This design was run with a modified .lib file in place of the original IHP SG13G2 PDK's. Gate delays, capacitances and power were changed (see the excerpt below), so these are not the results of the original IHP SG13G2. The PDK's .lef, .gds and wire RC files are unchanged.

**src/rtl/systolic_pkg.sv**
```systemverilog
// Shared constants, FSM state type and helpers for the 1x4 systolic feeder.
package systolic_pkg;

    localparam int DATA_W       = 16;
    localparam int ACC_W        = 32;
    localparam int N_PE         = 4;
    localparam int DRAIN_CYCLES = 4;
    localparam int DRAIN_CNT_W  = $clog2(DRAIN_CYCLES + 1);

    typedef enum logic [1:0] {
        CLEAR  = 2'd0,
        STREAM = 2'd1,
        DRAIN  = 2'd2,
        RESULT = 2'd3
    } state_t;

    function automatic logic [15:0] sat_inc16(input logic [15:0] v);
        return (v == 16'hFFFF) ? v : v + 16'd1;
    endfunction

endpackage

```
**src/rtl/systolic_skew_line.sv**
```systemverilog
// DEPTH-stage shift register with zero reset; delays one operand lane by DEPTH cycles.
module systolic_skew_line #(
    parameter int DEPTH = 1,
    parameter int W     = 16
) (
    input  logic         i_clk,
    input  logic         i_rst_n,
    input  logic [W-1:0] i_d,
    output logic [W-1:0] o_q
);

    logic [W-1:0] r_stage [DEPTH];

    always_ff @(posedge i_clk or negedge i_rst_n) begin
        if (!i_rst_n) begin
            for (int i = 0; i < DEPTH; i++) begin
                r_stage[i] <= '0;
            end
        end else begin
            r_stage[0] <= i_d;
            for (int i = 1; i < DEPTH; i++) begin
                r_stage[i] <= r_stage[i-1];
            end
        end
    end

    assign o_q = r_stage[DEPTH-1];

endmodule

```
**src/rtl/systolic1x4_feeder.sv**
```systemverilog
// Feeds skewed operand beats into a 1x4 systolic MAC array, drains it and returns c0..c3
// over valid/ready. Define SYSTOLIC_FEED_PERF_EN to add res_beats/res_cycles job counters.
module systolic1x4_feeder #(
    parameter int DATA_W = systolic_pkg::DATA_W,
    parameter int ACC_W  = systolic_pkg::ACC_W
) (
    input  logic                  i_clk,
    input  logic                  i_rst_n,
    input  logic                  i_in_valid,
    output logic                  o_in_ready,
    input  logic [4*DATA_W-1:0]   i_in_a,
    input  logic [DATA_W-1:0]     i_in_b,
    input  logic                  i_in_last,
    output logic [DATA_W-1:0]     o_arr_a0,
    output logic [DATA_W-1:0]     o_arr_a1,
    output logic [DATA_W-1:0]     o_arr_a2,
    output logic [DATA_W-1:0]     o_arr_a3,
    output logic [DATA_W-1:0]     o_arr_b0,
    output logic                  o_arr_clr,
    input  logic [ACC_W-1:0]      i_arr_c0,
    input  logic [ACC_W-1:0]      i_arr_c1,
    input  logic [ACC_W-1:0]      i_arr_c2,
    input  logic [ACC_W-1:0]      i_arr_c3,
    output logic                  o_res_valid,
    input  logic                  i_res_ready,
`ifdef SYSTOLIC_FEED_PERF_EN
    output logic [15:0]           o_res_beats,
    output logic [15:0]           o_res_cycles,
`endif
    output logic [4*ACC_W-1:0]    o_res_c
);

    import systolic_pkg::*;

    state_t                   r_state;
    state_t                   w_state_next;
    logic [DRAIN_CNT_W-1:0]   r_drain_cnt;
    logic                     r_in_ready;
    logic                     r_arr_clr;
    logic                     r_res_valid;
    logic [4*ACC_W-1:0]       r_res_c;
    logic [DATA_W-1:0]        r_arr_b0;
    logic [DATA_W-1:0]        r_arr_a  [N_PE];
    logic [DATA_W-1:0]        w_lane_a [N_PE];
    logic [DATA_W-1:0]        w_skew_a [N_PE];
    logic                     w_accept;
    logic                     w_capture;
    logic                     w_in_ready_next;
    logic                     w_arr_clr_next;
    logic                     w_res_valid_next;

    assign w_accept  = i_in_valid & r_in_ready;
    // PE3 accumulates the last beat on the 4th edge after accept; sample on the 5th.
    assign w_capture = (r_state == DRAIN) && (r_drain_cnt == DRAIN_CNT_W'(DRAIN_CYCLES));

    // Lane k is delayed k cycles so it meets b after b has crossed k PE registers.
    genvar gi;
    generate
        for (gi = 0; gi < N_PE; gi++) begin : g_lane
            assign w_lane_a[gi] = w_accept ? i_in_a[gi*DATA_W +: DATA_W] : '0;
            if (gi == 0) begin : g_direct
                assign w_skew_a[gi] = w_lane_a[gi];
            end else begin : g_skew
                systolic_skew_line #(
                    .DEPTH (gi),
                    .W     (DATA_W)
                ) u_skew (
                    .i_clk   (i_clk),
                    .i_rst_n (i_rst_n),
                    .i_d     (w_lane_a[gi]),
                    .o_q     (w_skew_a[gi])
                );
            end
        end
    endgenerate

    always_ff @(posedge i_clk or negedge i_rst_n) begin
        if (!i_rst_n) begin
            for (int i = 0; i < N_PE; i++) begin
                r_arr_a[i] <= '0;
            end
        end else begin
            for (int i = 0; i < N_PE; i++) begin
                r_arr_a[i] <= w_skew_a[i];
            end
        end
    end

    always_ff @(posedge i_clk or negedge i_rst_n) begin
        if (!i_rst_n) begin
            r_state     <= CLEAR;
            r_drain_cnt <= '0;
            r_in_ready  <= 1'b0;
            r_arr_clr   <= 1'b1;
            r_res_valid <= 1'b0;
            r_res_c     <= '0;
            r_arr_b0    <= '0;
        end else begin
            r_state     <= w_state_next;
            r_drain_cnt <= (r_state == DRAIN) ? r_drain_cnt + DRAIN_CNT_W'(1) : '0;
            r_in_ready  <= w_in_ready_next;
            r_arr_clr   <= w_arr_clr_next;
            r_res_valid <= w_res_valid_next;
            r_arr_b0    <= w_accept ? i_in_b : '0;
            if (w_capture) begin
                r_res_c <= {i_arr_c3, i_arr_c2, i_arr_c1, i_arr_c0};
            end
        end
    end

    always_comb begin
        w_state_next = r_state;
        case (r_state)
            CLEAR:   w_state_next = STREAM;
            STREAM:  if (w_accept && i_in_last) w_state_next = DRAIN;
            DRAIN:   if (w_capture) w_state_next = RESULT;
            RESULT:  if (i_res_ready) w_state_next = CLEAR;
            default: w_state_next = CLEAR;
        endcase
    end

    // Outputs are decoded from the next state so they line up with the registered state.
    always_comb begin
        w_in_ready_next  = (w_state_next == STREAM);
        w_arr_clr_next   = (w_state_next == CLEAR);
        w_res_valid_next = (w_state_next == RESULT);
    end

`ifdef SYSTOLIC_FEED_PERF_EN
    logic [15:0] r_beat_cnt;
    logic [15:0] r_cyc_cnt;
    logic [15:0] r_res_beats;
    logic [15:0] r_res_cycles;

    always_ff @(posedge i_clk or negedge i_rst_n) begin
        if (!i_rst_n) begin
            r_beat_cnt   <= '0;
            r_cyc_cnt    <= '0;
            r_res_beats  <= '0;
            r_res_cycles <= '0;
        end else begin
            if (r_state == CLEAR) begin
                r_beat_cnt <= '0;
                r_cyc_cnt  <= '0;
            end else if (r_state == STREAM || r_state == DRAIN) begin
                r_cyc_cnt <= sat_inc16(r_cyc_cnt);
                if (w_accept) begin
                    r_beat_cnt <= sat_inc16(r_beat_cnt);
                end
            end
            if (w_capture) begin
                r_res_beats  <= r_beat_cnt;
                r_res_cycles <= sat_inc16(r_cyc_cnt);
            end
        end
    end

    assign o_res_beats  = r_res_beats;
    assign o_res_cycles = r_res_cycles;
`endif

    assign o_in_ready  = r_in_ready;
    assign o_arr_clr   = r_arr_clr;
    assign o_res_valid = r_res_valid;
    assign o_res_c     = r_res_c;
    assign o_arr_b0    = r_arr_b0;
    assign o_arr_a0    = r_arr_a[0];
    assign o_arr_a1    = r_arr_a[1];
    assign o_arr_a2    = r_arr_a[2];
    assign o_arr_a3    = r_arr_a[3];

endmodule

```
**config.mk**
```make
export PLATFORM = ihp-sg13g2
export DESIGN_NAME = systolic1x4_feeder
export DESIGN_NICKNAME = d
export VERILOG_FILES = /design/src/rtl/systolic_pkg.sv /design/src/rtl/systolic_skew_line.sv /design/src/rtl/systolic1x4_feeder.sv
export SDC_FILE = /design/constraint.sdc
export NUM_CORES = 1
export LEC_CHECK = 0
export ABC_AREA = 1
export BUFFER_PORTS_ARGS = -buffer_cell sg13g2_buf_1
export CAP_MARGIN = 15
export CORE_MARGIN = 20
export CORE_UTILIZATION = 50
export DETAILED_ROUTE_END_ITERATION = 10
export LIB_FILES = /design/modified/sg13g2_stdcell_typ_1p20V_25C.lib
export PLACE_DENSITY = 0.92
export SYNTH_ARGS = -nofsm -noshare
export SYNTH_HDL_FRONTEND = slang
export SYNTH_SLANG_ARGS = --single-unit
```
**constraint.sdc**
```tcl
create_clock -name i_clk -period 0.85 [get_ports i_clk]
set_input_delay 0.0425 -clock i_clk [delete_from_list [all_inputs] [get_ports i_clk]]
set_output_delay 0.0425 -clock i_clk [all_outputs]
set_load 0.01 [all_outputs]
```
**ihp-sg13g2_excerpts/config.mk**
```make
# From ihp-sg13g2/config.mk (excerpt)
# A value set with ?= is a default, which the design's own settings replace.
export DONT_USE_CELLS += \
sg13g2_lgcp_1 \
sg13g2_sighold \
sg13g2_slgcp_1 \
sg13g2_dfrbp_2
export IO_PLACER_V ?= Metal2
export IO_PLACER_H ?= Metal3
export CORE_MARGIN ?= 17.5
export PLACE_DENSITY ?= 0.65
export MIN_ROUTING_LAYER    ?= Metal2
export MAX_ROUTING_LAYER    ?= Metal5
```
**ihp-sg13g2_excerpts/tech.lef**
```lef
# From ihp-sg13g2/lef/sg13g2_tech.lef (excerpt)
LAYER Metal2
  TYPE ROUTING ;
  DIRECTION VERTICAL ;
  PITCH 0.48 ;
  WIDTH 0.20 ;
END Metal2
LAYER Metal3
  TYPE ROUTING ;
  DIRECTION HORIZONTAL ;
  PITCH 0.42 ;
  WIDTH 0.20 ;
END Metal3
LAYER Metal4
  TYPE ROUTING ;
  DIRECTION VERTICAL ;
  PITCH 0.48 ;
  WIDTH 0.20 ;
END Metal4
LAYER Metal5
  TYPE ROUTING ;
  DIRECTION HORIZONTAL ;
  PITCH 0.42 ;
  WIDTH 0.20 ;
END Metal5
# From ihp-sg13g2/lef/sg13g2_stdcell.lef (excerpt)
SITE CoreSite
  CLASS CORE ;
  SIZE 0.48 BY 3.78 ;
END CoreSite
```
**ihp-sg13g2_excerpts/setRC.tcl**
```tcl
# From ihp-sg13g2/setRC.tcl (excerpt)
# kohm/um and pF/um, for estimates until the routed wires are extracted.
set_layer_rc -layer Metal2 -resistance 2.53519E-03 -capacitance 1.69121E-04
set_layer_rc -layer Metal3 -resistance 1.54329E-03 -capacitance 1.82832E-04
set_layer_rc -layer Metal4 -resistance 6.31424E-04 -capacitance 1.66454E-04
set_layer_rc -layer Metal5 -resistance 6.84051E-04 -capacitance 8.57431E-05
set_wire_rc -signal -resistance 2.07259E-03 -capacitance 1.73072E-04
set_wire_rc -clock -resistance 2.48603E-03 -capacitance 1.44812E-04
```
**ihp-sg13g2_excerpts/modified/cells.lib**
```liberty
/* Modified .lib (not the original IHP SG13G2 values) */
/* An excerpt, not the whole library; the values are the modified ones that the flow read. Cells:
   for some kinds of gate, the type with the most instances after synthesis of run 1. It also covers
   part of the worst setup path after synthesis of run 1. Delay tables are given for some arcs of
   that path, cut to the rows and columns near its slews and loads. The other tables are samples,
   cut to their first index points. Other cells, attributes and tables are omitted. */
/* /design/modified/sg13g2_stdcell_typ_1p20V_25C.lib (modified) */
library (sg13g2_stdcell_typ_1p20V_25C) {
  delay_model : table_lookup;
  capacitive_load_unit (1,pf);
  leakage_power_unit : "1pW";
  time_unit : "1ns";
  voltage_unit : "1V";
  nom_voltage : 1.2;
  power_lut_template (POWER_7x7ds1) {
    variable_1 : input_transition_time;
    variable_2 : total_output_net_capacitance;
  }
  lu_table_template (TIMING_DELAY_7x7ds1) {
    variable_1 : input_net_transition;
    variable_2 : total_output_net_capacitance;
  }
  power_lut_template (passive_POWER_7x1ds1) {
    variable_1 : input_transition_time;
  }
  cell (sg13g2_buf_16) {
    area : 45.36;
    pin (X) {
      direction : "output";
      function : "A";
      timing () {
        related_pin : "A";
        timing_sense : positive_unate;
        timing_type : combinational;
        cell_fall (TIMING_DELAY_7x7ds1) {
          index_1 ("0.0186, 0.0966");
          index_2 ("0.001, 0.3744");
          values ( \
            "0.0416611, 0.0855096", \
            "0.0661036, 0.110806" \
          );
        }
      }
    }
    pin (A) {
      direction : "input";
      capacitance : 0.0170499;
      rise_capacitance : 0.0173358;
      fall_capacitance : 0.016764;
    }
  }
  cell (sg13g2_buf_2) {
    area : 9.072;
    cell_leakage_power : 312.257;
    pin (X) {
      direction : "output";
      function : "A";
    }
    pin (A) {
      direction : "input";
      capacitance : 0.00261926;
      rise_capacitance : 0.002663;
      fall_capacitance : 0.00257552;
    }
  }
  cell (sg13g2_dfrbpq_1) {
    area : 48.9888;
    cell_leakage_power : 816.826;
    pin (Q) {
      direction : "output";
      function : "IQ";
      timing () {
        related_pin : "CLK";
        timing_sense : non_unate;
        timing_type : rising_edge;
        cell_rise (TIMING_DELAY_7x7ds1) {
          index_1 ("0.0186, 0.0966");
          index_2 ("0.001, 0.0234");
          values ( \
            "0.168817, 0.23928", \
            "0.209394, 0.280478" \
          );
        }
      }
    }
    pin (CLK) {
      direction : "input";
      capacitance : 0.0026312;
      rise_capacitance : 0.00282088;
      fall_capacitance : 0.00240989;
      internal_power () {
        rise_power (passive_POWER_7x1ds1) {
          index_1 ("0.0186, 0.0966");
          values ( \
            "0.00916884, 0.00884821" \
          );
        }
      }
    }
    pin (D) {
      direction : "input";
      capacitance : 0.00134864;
      rise_capacitance : 0.00133905;
      fall_capacitance : 0.00135823;
    }
    pin (RESET_B) {
      direction : "input";
      capacitance : 0.00483233;
      rise_capacitance : 0.00484176;
      fall_capacitance : 0.00482446;
    }
    ff (IQ,IQN) {
      clear : "RESET_B'";
      clocked_on : "CLK";
      next_state : "D";
    }
  }
  cell (sg13g2_inv_1) {
    area : 5.4432;
    cell_leakage_power : 89.4645;
    pin (Y) {
      direction : "output";
      function : "!(A)";
    }
    pin (A) {
      direction : "input";
      capacitance : 0.0028101;
      rise_capacitance : 0.00286082;
      fall_capacitance : 0.0027594;
    }
  }
  cell (sg13g2_inv_2) {
    area : 7.2576;
    pin (Y) {
      direction : "output";
      function : "!(A)";
      timing () {
        related_pin : "A";
        timing_sense : negative_unate;
        timing_type : combinational;
        cell_fall (TIMING_DELAY_7x7ds1) {
          index_1 ("0.0186, 0.0966");
          index_2 ("0.001, 0.0468");
          values ( \
            "0.0110738, 0.0458668", \
            "0.0218996, 0.0750394" \
          );
        }
      }
    }
    pin (A) {
      direction : "input";
      capacitance : 0.00556138;
      rise_capacitance : 0.00566087;
      fall_capacitance : 0.00546188;
    }
  }
  cell (sg13g2_nand2_1) {
    area : 7.2576;
    cell_leakage_power : 109.682;
    pin (Y) {
      direction : "output";
      function : "!(A*B)";
      timing () {
        related_pin : "A";
        timing_sense : negative_unate;
        timing_type : combinational;
        cell_rise (TIMING_DELAY_7x7ds1) {
          index_1 ("0.0186, 0.0966, 0.174");
          index_2 ("0.001, 0.0234");
          values ( \
            "0.0140852, 0.0538534", \
            "0.0270975, 0.0802981", \
            "0.0335912, 0.101251" \
          );
        }
      }
      internal_power () {
        related_pin : "B";
        rise_power (POWER_7x7ds1) {
          index_1 ("0.0186, 0.0966, 0.174");
          index_2 ("0.001, 0.0234, 0.039");
          values ( \
            "0.00257032, 0.00276473, 0.00273221", \
            "0.00236931, 0.00258536, 0.0025922", \
            "0.0025226, 0.0025041, 0.00255299" \
          );
        }
      }
    }
    pin (A) {
      direction : "input";
      capacitance : 0.00303023;
      rise_capacitance : 0.00307402;
      fall_capacitance : 0.00298643;
    }
    pin (B) {
      direction : "input";
      capacitance : 0.00312703;
      rise_capacitance : 0.00325083;
      fall_capacitance : 0.00300321;
    }
  }
  cell (sg13g2_nor2_2) {
    area : 10.8864;
    pin (Y) {
      direction : "output";
      function : "!(A+B)";
      timing () {
        related_pin : "B";
        timing_sense : negative_unate;
        timing_type : combinational;
        cell_rise (TIMING_DELAY_7x7ds1) {
          index_1 ("0.0186, 0.0966");
          index_2 ("0.001, 0.0234, 0.039");
          values ( \
            "0.0201896, 0.0645562, 0.0942338", \
            "0.0335302, 0.0866073, 0.116951" \
          );
        }
      }
    }
    pin (A) {
      direction : "input";
      capacitance : 0.00591939;
      rise_capacitance : 0.00587275;
      fall_capacitance : 0.00596602;
    }
    pin (B) {
      direction : "input";
      capacitance : 0.00571641;
      rise_capacitance : 0.00586614;
      fall_capacitance : 0.00556666;
    }
  }
  cell (sg13g2_nor2b_1) {
    area : 9.072;
    cell_leakage_power : 214.926;
    pin (Y) {
      direction : "output";
      function : "!(A+!B_N)";
      internal_power () {
        related_pin : "B_N";
        rise_power (POWER_7x7ds1) {
          index_1 ("0.0186, 0.0966");
          index_2 ("0.001, 0.0234");
          values ( \
            "0.00410389, 0.00426121", \
            "0.00401018, 0.00421155" \
          );
        }
      }
    }
    pin (A) {
      direction : "input";
      capacitance : 0.00298195;
      rise_capacitance : 0.00305733;
      fall_capacitance : 0.00290657;
    }
    pin (B_N) {
      direction : "input";
      capacitance : 0.00231125;
      rise_capacitance : 0.00234205;
      fall_capacitance : 0.00228045;
    }
  }
  cell (sg13g2_o21ai_1) {
    area : 9.072;
    cell_leakage_power : 201.358;
    pin (Y) {
      direction : "output";
      function : "!((A1+A2)*B1)";
      timing () {
        related_pin : "A1";
        timing_sense : negative_unate;
        timing_type : combinational;
        cell_rise (TIMING_DELAY_7x7ds1) {
          index_1 ("0.0186, 0.0966");
          index_2 ("0.001, 0.0234");
          values ( \
            "0.0394365, 0.13194", \
            "0.0562555, 0.151059" \
          );
        }
      }
    }
    pin (A1) {
      direction : "input";
      capacitance : 0.00357384;
      rise_capacitance : 0.00367203;
      fall_capacitance : 0.00347566;
    }
    pin (A2) {
      direction : "input";
      capacitance : 0.00354104;
      rise_capacitance : 0.00373919;
      fall_capacitance : 0.00334288;
    }
    pin (B1) {
      direction : "input";
      capacitance : 0.00340221;
      rise_capacitance : 0.0034976;
      fall_capacitance : 0.00330682;
    }
  }
}
```
(results with the modified .lib)
**Cells and area after synthesis of run 1, for the excerpt's cell types**

Instances and area:

| cell | count | total area (um^2) |
|---|---|---|
| dfrbpq_1 | 312 | 15284.5 |
| nand2_1 | 261 | 1894.2 |
| nor2b_1 | 82 | 743.9 |
| buf_2 | 29 | 263.1 |
| inv_1 | 5 | 27.2 |
| o21ai_1 | 2 | 18.1 |
| buf_16 | 1 | 45.4 |
| nor2_2 | 1 | 10.9 |
| inv_2 | 1 | 7.3 |
| types not in the excerpt (8) | 159 | 1585.8 |
| all cells | 853 | 19880.4 |

**Slew, load and delay along the worst setup path after synthesis of run 1**

OpenSTA, ideal clock, no wires.

- Path type: flip-flop to flip-flop
- Launch clock arrival: 0.0000 ns

Arc by arc:

| cell | arc | transitions | input transition (ns) | fanout | load (pF) | arc delay (ns) | output arrival (ns) |
|---|---|---|---|---|---|---|---|
| dfrbpq_1 | CLK to Q | rise to rise | 0.0000 | 3 | 0.0122 | 0.1943 | 0.1943 |
| inv_2 | A to Y | rise to fall | 0.0650 | 2 | 0.0089 | 0.0254 | 0.2196 |
| nor2_2 | B to Y | fall to rise | 0.0177 | 1 | 0.0027 | 0.0233 | 0.2430 |
| buf_2 | A to X | rise to rise | 0.0216 | 5 | 0.0142 | 0.0513 | 0.2942 |
| nand3_1 | A to Y | rise to fall | 0.0268 | 1 | 0.0036 | 0.0386 | 0.3328 |
| buf_4 | A to X | fall to fall | 0.0355 | 4 | 0.0245 | 0.0574 | 0.3902 |
| buf_16 | A to X | fall to fall | 0.0224 | 10 | 0.0842 | 0.0526 | 0.4428 |
| buf_8 | A to X | fall to fall | 0.0209 | 10 | 0.0299 | 0.0490 | 0.4919 |
| nand2_1 | A to Y | fall to rise | 0.0177 | 1 | 0.0031 | 0.0176 | 0.5095 |
| nand2_1 | A to Y | rise to fall | 0.0204 | 1 | 0.0014 | 0.0200 | 0.5294 |

- Arrival: 0.5294 ns
- Required time: 0.7255 ns
- Slack: 0.1961 ns

(results with the modified .lib)
==> results.json, run 1 <==
{
  "core_sq_um": 39150,
  "worstPathRequired_ns": 0.91,
  "place_ws_ns": 0.04163,
  "reg2regPathDepth": 7,
  "slew_viol_final": 0,
  "dr_wl_metal4_um": 6478,
  "period_minus_slack_ns": 0.8175,
  "synth_seq_cells": 312,
  "synth_top_area_share_pct": 76.88,
  "swShare_pct": 20.41,
  "layout-drive-gt1-share_pct": 6.536,
  "ys_seq_area_share_pct": 76.88,
  "worst_slew_pin_slew_ns": 0.1679,
  "r2r_setup_slack_ns": 0.03,
  "metal3_usage_pct": 16.54,
  "drc": 0,
  "syn_area_sq_um": 19880,
  "seq_area_sq_um": 15280,
  "cts_tree": "done",
  "fin_skew_ns": 0.009456,
  "seq_power_share_pct": 56.9,
  "setup_ws_ns": 0.03251,
  "power_switching_w": 0.006472,
  "wl_per_cell_um": 37.00,
  "numCtsBuffers": 48,
  "fin_crit_sh_pct": 96.18,
  "taps": 0,
  "clk_pin_slew_worst_paths_ns": 0.02,
  "hold_class": "in2reg",
  "r2r_end": "o_res_c[69]$_DFFE_PN0P_",
  "synth.most_common_cell": "dfrbpq_1",
  "multi_input_area_sq_um": 3912,
  "syn_to_final_growth_pct": 46.34,
  "antenna_cells": 0,
  "syn_avg_cell_area_sq_um": 23.31,
  "drt-metal2-wl_um": 32660,
  "worstPathMaxFanout": 8,
  "clock-sinks": 312,
  "p_clk_share_pct": 32.6,
  "h-tree-depth": 3,
  "pwr_density_cell_nw_per_um2": 1090,
  "critPathKind": "reg2reg",
  "post-route-util_pct": 74.30,
  "antenna_found_initial": 0,
  "synth_cells": 853,
  "rows": 52,
  "setup_violations": 0,
  "grt_use_total_pct": 13.66,
  "fin_worst_hold_slack_ns": 0.03819,
  "timing.rr.start": "r_state[1]$_DFF_PN0_",
  "cp-end-kind": "flop",
  "ctsLongestPathBuffers": 3,
  "cp-endpoint": "o_res_c[69]$_DFFE_PN0P_",
  "antenna_violating_nets_post_route": 0,
  "grt_max_degree": 9,
  "yosys_warnings": 1,
  "synth_common_cells": "dfrbpq_1 (312), nand2_1 (261), nand3_1 (131), nor2b_1 (82), buf_2 (29)",
  "vias": 9990,
  "gp_congestion": 0.6276,
  "dp_hpwl_um": 37040,
  "grt_busiest_layer": "Metal2",
  "synth_top_area_cell": "dfrbpq_1",
  "fmax_mhz": 1223,
  "die_w_um": 239.4,
  "first_pass_iters": 5,
  "drt_iter0_drc": 1115,
  "grt_use_metal4_pct": 3.325,
  "die_y_um": 239.4,
  "fillers": 1388,
  "root_buffer": "buf_8",
  "slew_headroom_pct": 93.30,
  "die-area_sq_um": 57310,
  "synth_fp_nets": 1066,
  "hold_viol": 0,
  "start_util_pct": 50.77,
  "drv_fanout": 0,
  "gr-total-overflow": 0,
  "finalPower_w": 0.03170,
  "vdd_drop_max_uv": 14360,
  "metal2_usage_pct": 37.48,
  "wl_metal3_um": 21290,
  "wl_um": 60580,
  "cellLeakagePower_nw": 1283,
  "dp_cells": 1379,
  "portBuffers": 423,
  "via_per_inst": 6.103,
  "rsz0062_at_grt": "yes",
  "status": "finished, final reports clean",
  "crit_path_start": "r_state[1]$_DFF_PN0_",
  "layout.nets": 1851,
  "start_kind": "flop",
  "synth_area_leaders": "dfrbpq_1 (77%), nand2_1 (9.5%), nand3_1 (6.0%)",
  "pin_count": 424,
  "grt_pass1_vias": 9922,
  "internal_power_w": 0.02523,
  "stdcell_count": 1637,
  "ys_types": 17,
  "power_frac_comb_pct": 10.5,
  "drv_cap": 0,
  "clk_latency_ns": 0.19,
  "cts_setup_buffers": 0,
  "grt_pass1_wl_um": 86870,
  "ys.flop_type": "dfrbpq_1",
  "arrival_ns": 0.87
}
[cell families (layout without fill, tap and decap cells)]
kind of cell           count (synthesis)  in the layout  share of synthesized area (%)
buffers and inverters                 59            843                          3.459
and+or+nand+nor                      480            480                          19.57
AOI/OAI and AO/OA                      2              2                        0.09127
DFF                                  312            312                          76.88
[routing by layer]
metal,share of wire [%],vias up
Metal5,0.24,-
Metal4,11,17
Metal3,35,697
Metal2,54,4717
Metal1,-,4559
[power groups by stage]
stage	Combinational, W	Sequential, W	Clock, W
global placement	0.00247	0.0180	0
finish	0.00333	0.0180	0.0103
detailed placement	0.00259	0.0181	0
global route	0.00360	0.0181	0.0109
floorplan	0.000915	0.0182	0
CTS	0.00313	0.0180	0.0102
[stage by stage]
stage	cell area, sq um	TNS (ns)
2_1_floorplan	19880	0
3_3_place_gp	23610	0
3_5_place_dp	23620	0
4_1_cts	29040	0
5_1_grt	29090	-0.03622
6_report	29090	0
[critical path: stages, from the launching register on]
cell and delay (ns):
dfrbpq_1 0.20, inv_2 0.03, nor2_2 0.07, buf_2 0.09, buf_2 0.08, buf_2 0.09, nand3_1 0.08, nand2_1 0.04
[how the worst min path moves through the flow]
| stage | from | endpoint | slack (ns) | depth (start not counted) |
|---|---|---|---|---|
| 6_report | i_in_last | r_state[1]$_DFF_PN0_ | 0.04 | 5 |
| 5_1_grt | i_in_last | r_state[0]$_DFF_PN0_ | 0.03 | 4 |
| 4_1_cts | i_arr_c2[14] | o_res_c[78]$_DFFE_PN0P_ | 0.002 | 3 |
| 3_5_place_dp | i_in_b[10] | o_arr_b0[10]$_DFF_PN0_ | 0.15 | 2 |
| 3_3_place_gp | i_in_b[10] | o_arr_b0[10]$_DFF_PN0_ | 0.15 | 2 |
| 2_1_floorplan | i_in_a[16] | g_lane[1].g_skew.u_skew.o_q[0]$_DFF_PN0_ | 0.12 | 1 |
[area by class of cell]
type,count,share of cell area [%]
Sequential cell,312,52.54
Timing Repair Buffer,788,26.93
Multi-Input combinational cell,482,13.45
Clock buffer,49,6.966
Inverter,6,0.1185
[sequential cells by signal, indices dropped and copies added, names as in the netlist]
name,count
o_arr_a1,16
r_drain_cnt,3
o_in_ready,1
g_lane.g_skew.u_skew.r_stage,48
o_arr_a2,16
o_arr_b0,16
g_lane.g_skew.u_skew.o_q,48
o_res_c,128
o_arr_clr,1
o_res_valid,1
o_arr_a0,16
o_arr_a3,16
r_state,2
[placed cells by master (no fill, tap or decap)]
cell type,instances
nor2_1,1
dfrbpq_1,312
buf_4,12
nor3_2,1
nor2b_1,82
o21ai_1,2
nand2_1,261
nand3_1,131
buf_1,525
buf_16,40
nand3b_1,1
nor2_2,2
buf_8,13
inv_2,1
nor3_1,1
buf_2,38
inv_1,5
dlygate4sd3_1,209
[repair_timing]
item	CTS	global route
endpoints found under the hold margin	209	1
endpoints found under the setup margin	0	54
resized for setup	0	16
hold buffers	208	1
Power figures use the tool's default switching activity.
==> run 2: changes to the inputs <==
==> constraint.sdc (replaced) <==
create_clock -name i_clk -period 0.8 [get_ports i_clk]
set_input_delay 0.04 -clock i_clk [delete_from_list [all_inputs] [get_ports i_clk]]
set_output_delay 0.04 -clock i_clk [all_outputs]
set_load 0.01 [all_outputs]
(results with the modified .lib)
==> run 2 against run 1 <==
Count of clock-buffer cells in the layout is the same. Via count grew 0.49%. Clock skew shrank 0.0049 ns. Hold slack gained 0.0015 ns. Register-to-register slack lost 0.02 ns. Setup slack lost 0.022 ns. Critical path depth grew 2. Sequential power grew 7%. Global-route usage shrank 0.12 points. Combinational power grew 7.8%. Fmax grew 3.6%. Flip-flop and latch count is the same. Critical endpoint is now o_res_c[53]$_DFFE_PN0P_.
==> results.json, run 2 (synthesis results as in run 1) <==
{
  "worst_slew_pin_slew_ns": 0.1731,
  "via_per_inst": 6.125,
  "root_buffer": "buf_8",
  "final_cell_mix": "buf_1 (511), dfrbpq_1 (310), nand2_1 (254)",
  "clk_pin_slew_worst_paths_ns": 0.02,
  "vdd_drop_max_uv": 26990,
  "pwr_density_cell_nw_per_um2": 1152,
  "clock-sinks": 312,
  "layout-drive-gt1-share_pct": 8.115,
  "holdPathStages": 3,
  "start_util_pct": 50.77,
  "taps": 0,
  "fin_crit_sh_pct": 98.68,
  "grt_max_degree": 9,
  "slew_headroom_pct": 93.09,
  "setup_violations": 0,
  "hp-start": "i_arr_c2[21]",
  "post-route-util_pct": 75.02,
  "slew_viol_final": 0,
  "status": "finished, final reports clean",
  "hold_viol": 0,
  "die_w_um": 239.4,
  "antenna_found_initial": 0,
  "wl_per_cell_um": 36.78,
  "die_y_um": 239.4,
  "fmax_mhz": 1267,
  "period_minus_slack_ns": 0.7894,
  "rsz0062_at_grt": "yes",
  "fin_skew_ns": 0.004532,
  "finalPower_w": 0.03383,
  "wl_um": 60280,
  "start_kind": "flop",
  "critPathKind": "reg2reg",
  "core_sq_um": 39150,
  "worstSetupPathDepth": 9,
  "largest_reg_flops": 128,
  "arrival_ns": 0.85,
  "pin_count": 424,
  "rows": 52,
  "path_cells": "inv_2, nor2_2, buf_8, nand3_1, buf_4, buf_4, buf_8, nand2_1, nand2_1",
  "hold_class": "in2reg",
  "critPathMaxStageDelay_ns": 0.19,
  "ctsLongestPathBuffers": 3,
  "syn_to_final_growth_pct": 47.76,
  "grt_use_total_pct": 13.53,
  "final_common_cell": "buf_1",
  "numCtsBuffers": 48,
  "h-tree-depth": 3,
  "drc": 0,
  "critPathTopFamily": "buffers and inverters",
  "antenna_violating_nets_post_route": 0,
  "grt_pass1_wl_um": 86260,
  "gr-total-overflow": 0,
  "dp_hpwl_um": 37310,
  "cp_num_buf_inv": 5,
  "cts_tree": "done",
  "first_pass_iters": 5,
  "clk_latency_ns": 0.19,
  "drv_cap": 0,
  "portBuffers": 423,
  "drt_iter0_drc": 917,
  "gp_congestion": 0.6301,
  "timing.rr.start": "r_state[1]$_DFF_PN0_",
  "crit_path_start": "r_state[1]$_DFF_PN0_",
  "fillers": 1369,
  "vias": 10040,
  "antenna_cells": 0,
  "cellLeakagePower_nw": 1279,
  "die-area_sq_um": 57310,
  "cpMaxStageDelayCell": "dfrbpq_2",
  "worstPathMaxFanout": 8,
  "cp-end-kind": "flop",
  "reg2regPathDepth": 9,
  "drv_fanout": 0,
  "worstPathRequired_ns": 0.86,
  "grt_pass1_vias": 9867,
  "layout.nets": 1853
}
==> run 2: path summary, 6_finish.rpt <==
path | slack [ns] | to
worst max-delay path | 0.01 | o_res_c[53]$_DFFE_PN0P_
worst min-delay path | 0.04 | o_res_c[85]$_DFFE_PN0P_
worst max register to register | 0.01 | o_res_c[53]$_DFFE_PN0P_
worst min register to register | 0.20 | o_arr_a3[11]$_DFF_PN0_
max in group asynchronous | 0.38 | o_arr_b0[12]$_DFF_PN0_
min in group asynchronous | 0.11 | g_lane[2].g_skew.u_skew.r_stage[31]$_DFF_PN0_
==> run 2: power breakdown <==
| part | internal (W) | total [W] | switching [W] |
|---|---|---|---|
| Combinational | 0.00145 | 0.00359 | 0.00214 |
| Clock | 0.00665 | 0.0110 | 0.00439 |
| Sequential | 0.0188 | 0.0192 | 0.000423 |
==> run 2: cell type report <==
class / count / area [sq um] / area share (%)
Clock buffer: 49 / 2027 / 6.899
Inverter: 6 / 36.29 / 0.1235
Multi-Input combinational cell: 482 / 3934 / 13.39
Sequential cell: 312 / 15290 / 52.04
Timing Repair Buffer: 790 / 8090 / 27.54
==> run 2: stage by stage <==
stage	area (sq um)	TNS, ns	setup WS, ns	instances	hold WS [ns]
after floorplan	19880	0	0.1461	853	0.1126
final	29380	0	0.01059	1639	0.03971
after CTS	29150	0	0.009832	1636	0.01690
after detailed placement	23690	0	0.01335	1378	0.1491
after global placement	23670	0	0.02868	1376	0.1485
after global routing	29380	-0.3134	-0.01932	1639	0.01229
==> run 2: routing by layer <==
| layer | wire length [um] | GRT usage [%] |
|---|---|---|
| Metal3 | 21590 | 16.64 |
| Metal4 | 5542 | 2.372 |
| Metal2 | 33080 | 37.80 |
| Metal5 | 69 | 0 |
==> run 2: worst min-delay path, stage by stage <==
cell and delay [ns]:
buf_1 0.05, nand3_1 0.04, nand2_1 0.05
==> run 2: timing repair <==
action / CTS / global route
endpoints found under the setup margin: 1 / 88
hold buffers: 208 / 0
setup buffers: 1 / 3
gates cloned: 0 / 0
resized for setup: 3 / 51
pin swaps: 2 / 4
hold endpoints to repair: 209 / 0
==> run 3: changes to the inputs <==
--- a/config.mk
+++ b/config.mk
@@ -6,10 +6,11 @@
 export NUM_CORES = 1
 export LEC_CHECK = 0
 export ABC_AREA = 1
-export BUFFER_PORTS_ARGS = -buffer_cell sg13g2_buf_1
+export BUFFER_PORTS_ARGS = -buffer_cell sg13g2_buf_4
 export CAP_MARGIN = 15
 export CORE_MARGIN = 20
 export CORE_UTILIZATION = 50
+export CTS_CLUSTER_SIZE = 6
 export DETAILED_ROUTE_END_ITERATION = 10
 export LIB_FILES = /design/modified/sg13g2_stdcell_typ_1p20V_25C.lib
 export PLACE_DENSITY = 0.92
(results with the modified .lib)
==> run 3 against run 2 <==
The run now ends with setup timing unresolved. Combinational power grew 26%. Non-clock buffer count is the same. Wire length grew 15%. First-iteration DRC count grew 10%. Hold slack lost 0.0030 ns. Die area is the same.
==> results.json, run 3 (synthesis results as in run 1) <==
{
  "status": "finished with violations",
  "violations": "setup timing",
  "syn_to_final_growth_pct": 68.41,
  "setup_ws_ns": -0.01388,
  "arrival_ns": 0.89,
  "layout.nets": 1866,
  "grt_max_degree": 9,
  "wl_metal3_um": 24440,
  "antenna_cells": 0,
  "start_kind": "flop",
  "dr_wl_metal4_um": 6714,
  "grt_pass1_wl_um": 94150,
  "via_per_inst": 6.377,
  "cellLeakagePower_nw": 1213,
  "drt_iter0_drc": 1012,
  "fin_crit_sh_pct": 101.7,
  "cts_tree": "done",
  "die_w_um": 239.4,
  "multi_input_area_sq_um": 4086,
  "wl_um": 69080,
  "fillers": 971,
  "antenna_violating_nets_post_route": 0,
  "first_pass_iters": 5,
  "drc": 0,
  "rsz0062_at_grt": "yes",
  "root_buffer": "buf_8",
  "clock-sinks": 312,
  "drv_fanout": 0,
  "fmax_mhz": 1229,
  "final_cell_mix": "buf_4 (443), dfrbpq_1 (311), nand2_1 (212)",
  "hold_class": "in2async",
  "clk_pin_slew_worst_paths_ns": 0.02,
  "core_sq_um": 39150,
  "die-area_sq_um": 57310,
  "start_util_pct": 50.77,
  "worstPathMaxFanout": 8,
  "largest_reg_flops": 128,
  "portBuffers": 423,
  "taps": 0,
  "clk_latency_ns": 0.20,
  "layout-drive-gt1-share_pct": 37.46,
  "period_minus_slack_ns": 0.8139,
  "grt_use_total_pct": 14.86,
  "fin_skew_ns": 0.007517,
  "cp-end-kind": "flop",
  "slew_headroom_pct": 93.26,
  "vias": 10550,
  "slew_viol_final": 0,
  "gp_congestion": 0.6264,
  "antenna_found_initial": 0,
  "numCtsBuffers": 61,
  "fin_worst_hold_slack_ns": 0.03673,
  "drv_cap": 0,
  "gr-total-overflow": 0,
  "seq_area_sq_um": 15290,
  "pin_count": 424,
  "grt_pass1_vias": 10320,
  "rows": 52,
  "h-tree-depth": 3,
  "final_common_cell": "buf_4",
  "dp_hpwl_um": 39580,
  "worst_slew_pin_slew_ns": 0.1691,
  "tns_ns": -0.02510,
  "setup_violations": 2,
  "critPathKind": "reg2reg",
  "pwr_density_cell_nw_per_um2": 1135,
  "ctsLongestPathBuffers": 3,
  "worstPathRequired_ns": 0.87,
  "die_y_um": 239.4,
  "wl_per_cell_um": 41.74,
  "hold_viol": 0,
  "drt-metal2-wl_um": 37910,
  "vdd_drop_max_uv": 21410
}
[run 3: report_power, final]
group	internal, W	switching [W]	total (W)
Combinational	0.00218	0.00235	0.00454
Clock	0.00900	0.00519	0.0142
Sequential	0.0188	0.000482	0.0193
[run 3: routing by layer]
layer   track usage [%]  vias to the layer above  part of all wire, %
Metal5                0                        -                0.017
Metal4            2.161                        4                  9.7
Metal3            18.32                      712                   35
Metal2            41.86                     5245                   55
Metal1                -                     4593                    -
[run 3: worst max-delay path, cell delays in order (launching register included)]
cell      delay, ns
dfrbpq_1       0.18
inv_1          0.04
nor3_2         0.10
buf_8          0.07
buf_4          0.07
buf_4          0.07
nand3_1        0.10
nand2_2        0.04
[run 3: cell type report]
class | instances | area share (%)
multi-input combinational | 482 | 12.20
sequential | 312 | 45.66
timing repair buffer | 790 | 33.82
clock buffer | 65 | 8.221
inverter | 6 | 0.1030
[run 3: worst paths after layout]
kind	startpoint	to	slack, ns	cells past startpoint
worst max-delay path	r_drain_cnt[2]$_DFF_PN0_	o_res_c[76]$_DFFE_PN0P_	-0.01	7
worst min-delay path	i_rst_n	o_res_c[85]$_DFFE_PN0P_	0.04	1
worst max register to register	r_drain_cnt[2]$_DFF_PN0_	o_res_c[76]$_DFFE_PN0P_	-0.01	7
worst min register to register	g_lane[2].g_skew.u_skew.o_q[4]$_DFF_PN0_	o_arr_a2[4]$_DFF_PN0_	0.20	0
max in group asynchronous	i_rst_n	o_res_c[75]$_DFFE_PN0P_	0.35	4
min in group i_clk	i_in_last	r_state[1]$_DFF_PN0_	0.05	5
[run 3: metrics by stage]
stage / power (W) / setup WS [ns] / utilization (%) / cells / instance area [sq um]
final: 0.03799 / -0.01388 / 85.51 / 1655 / 33480
after global routing: 0.03891 / -0.04864 / 85.51 / 1655 / 33480
after CTS: 0.03723 / 0.001488 / 84.10 / 1649 / 32930
after detailed placement: 0.02275 / 0.005697 / 68.35 / 1375 / 26760
after global placement: 0.02255 / 0.07505 / 68.35 / 1375 / 26760
after floorplan: 0.02027 / 0.1461 / - / 853 / 19880
[run 3: timing repair]
| action | CTS | global route |
|---|---|---|
| hold endpoints to repair | 210 | 0 |
| setup buffers | 0 | 7 |
| setup endpoints to repair | 0 | 109 |
| hold buffers | 209 | 0 |
| resized for setup | 0 | 109 |
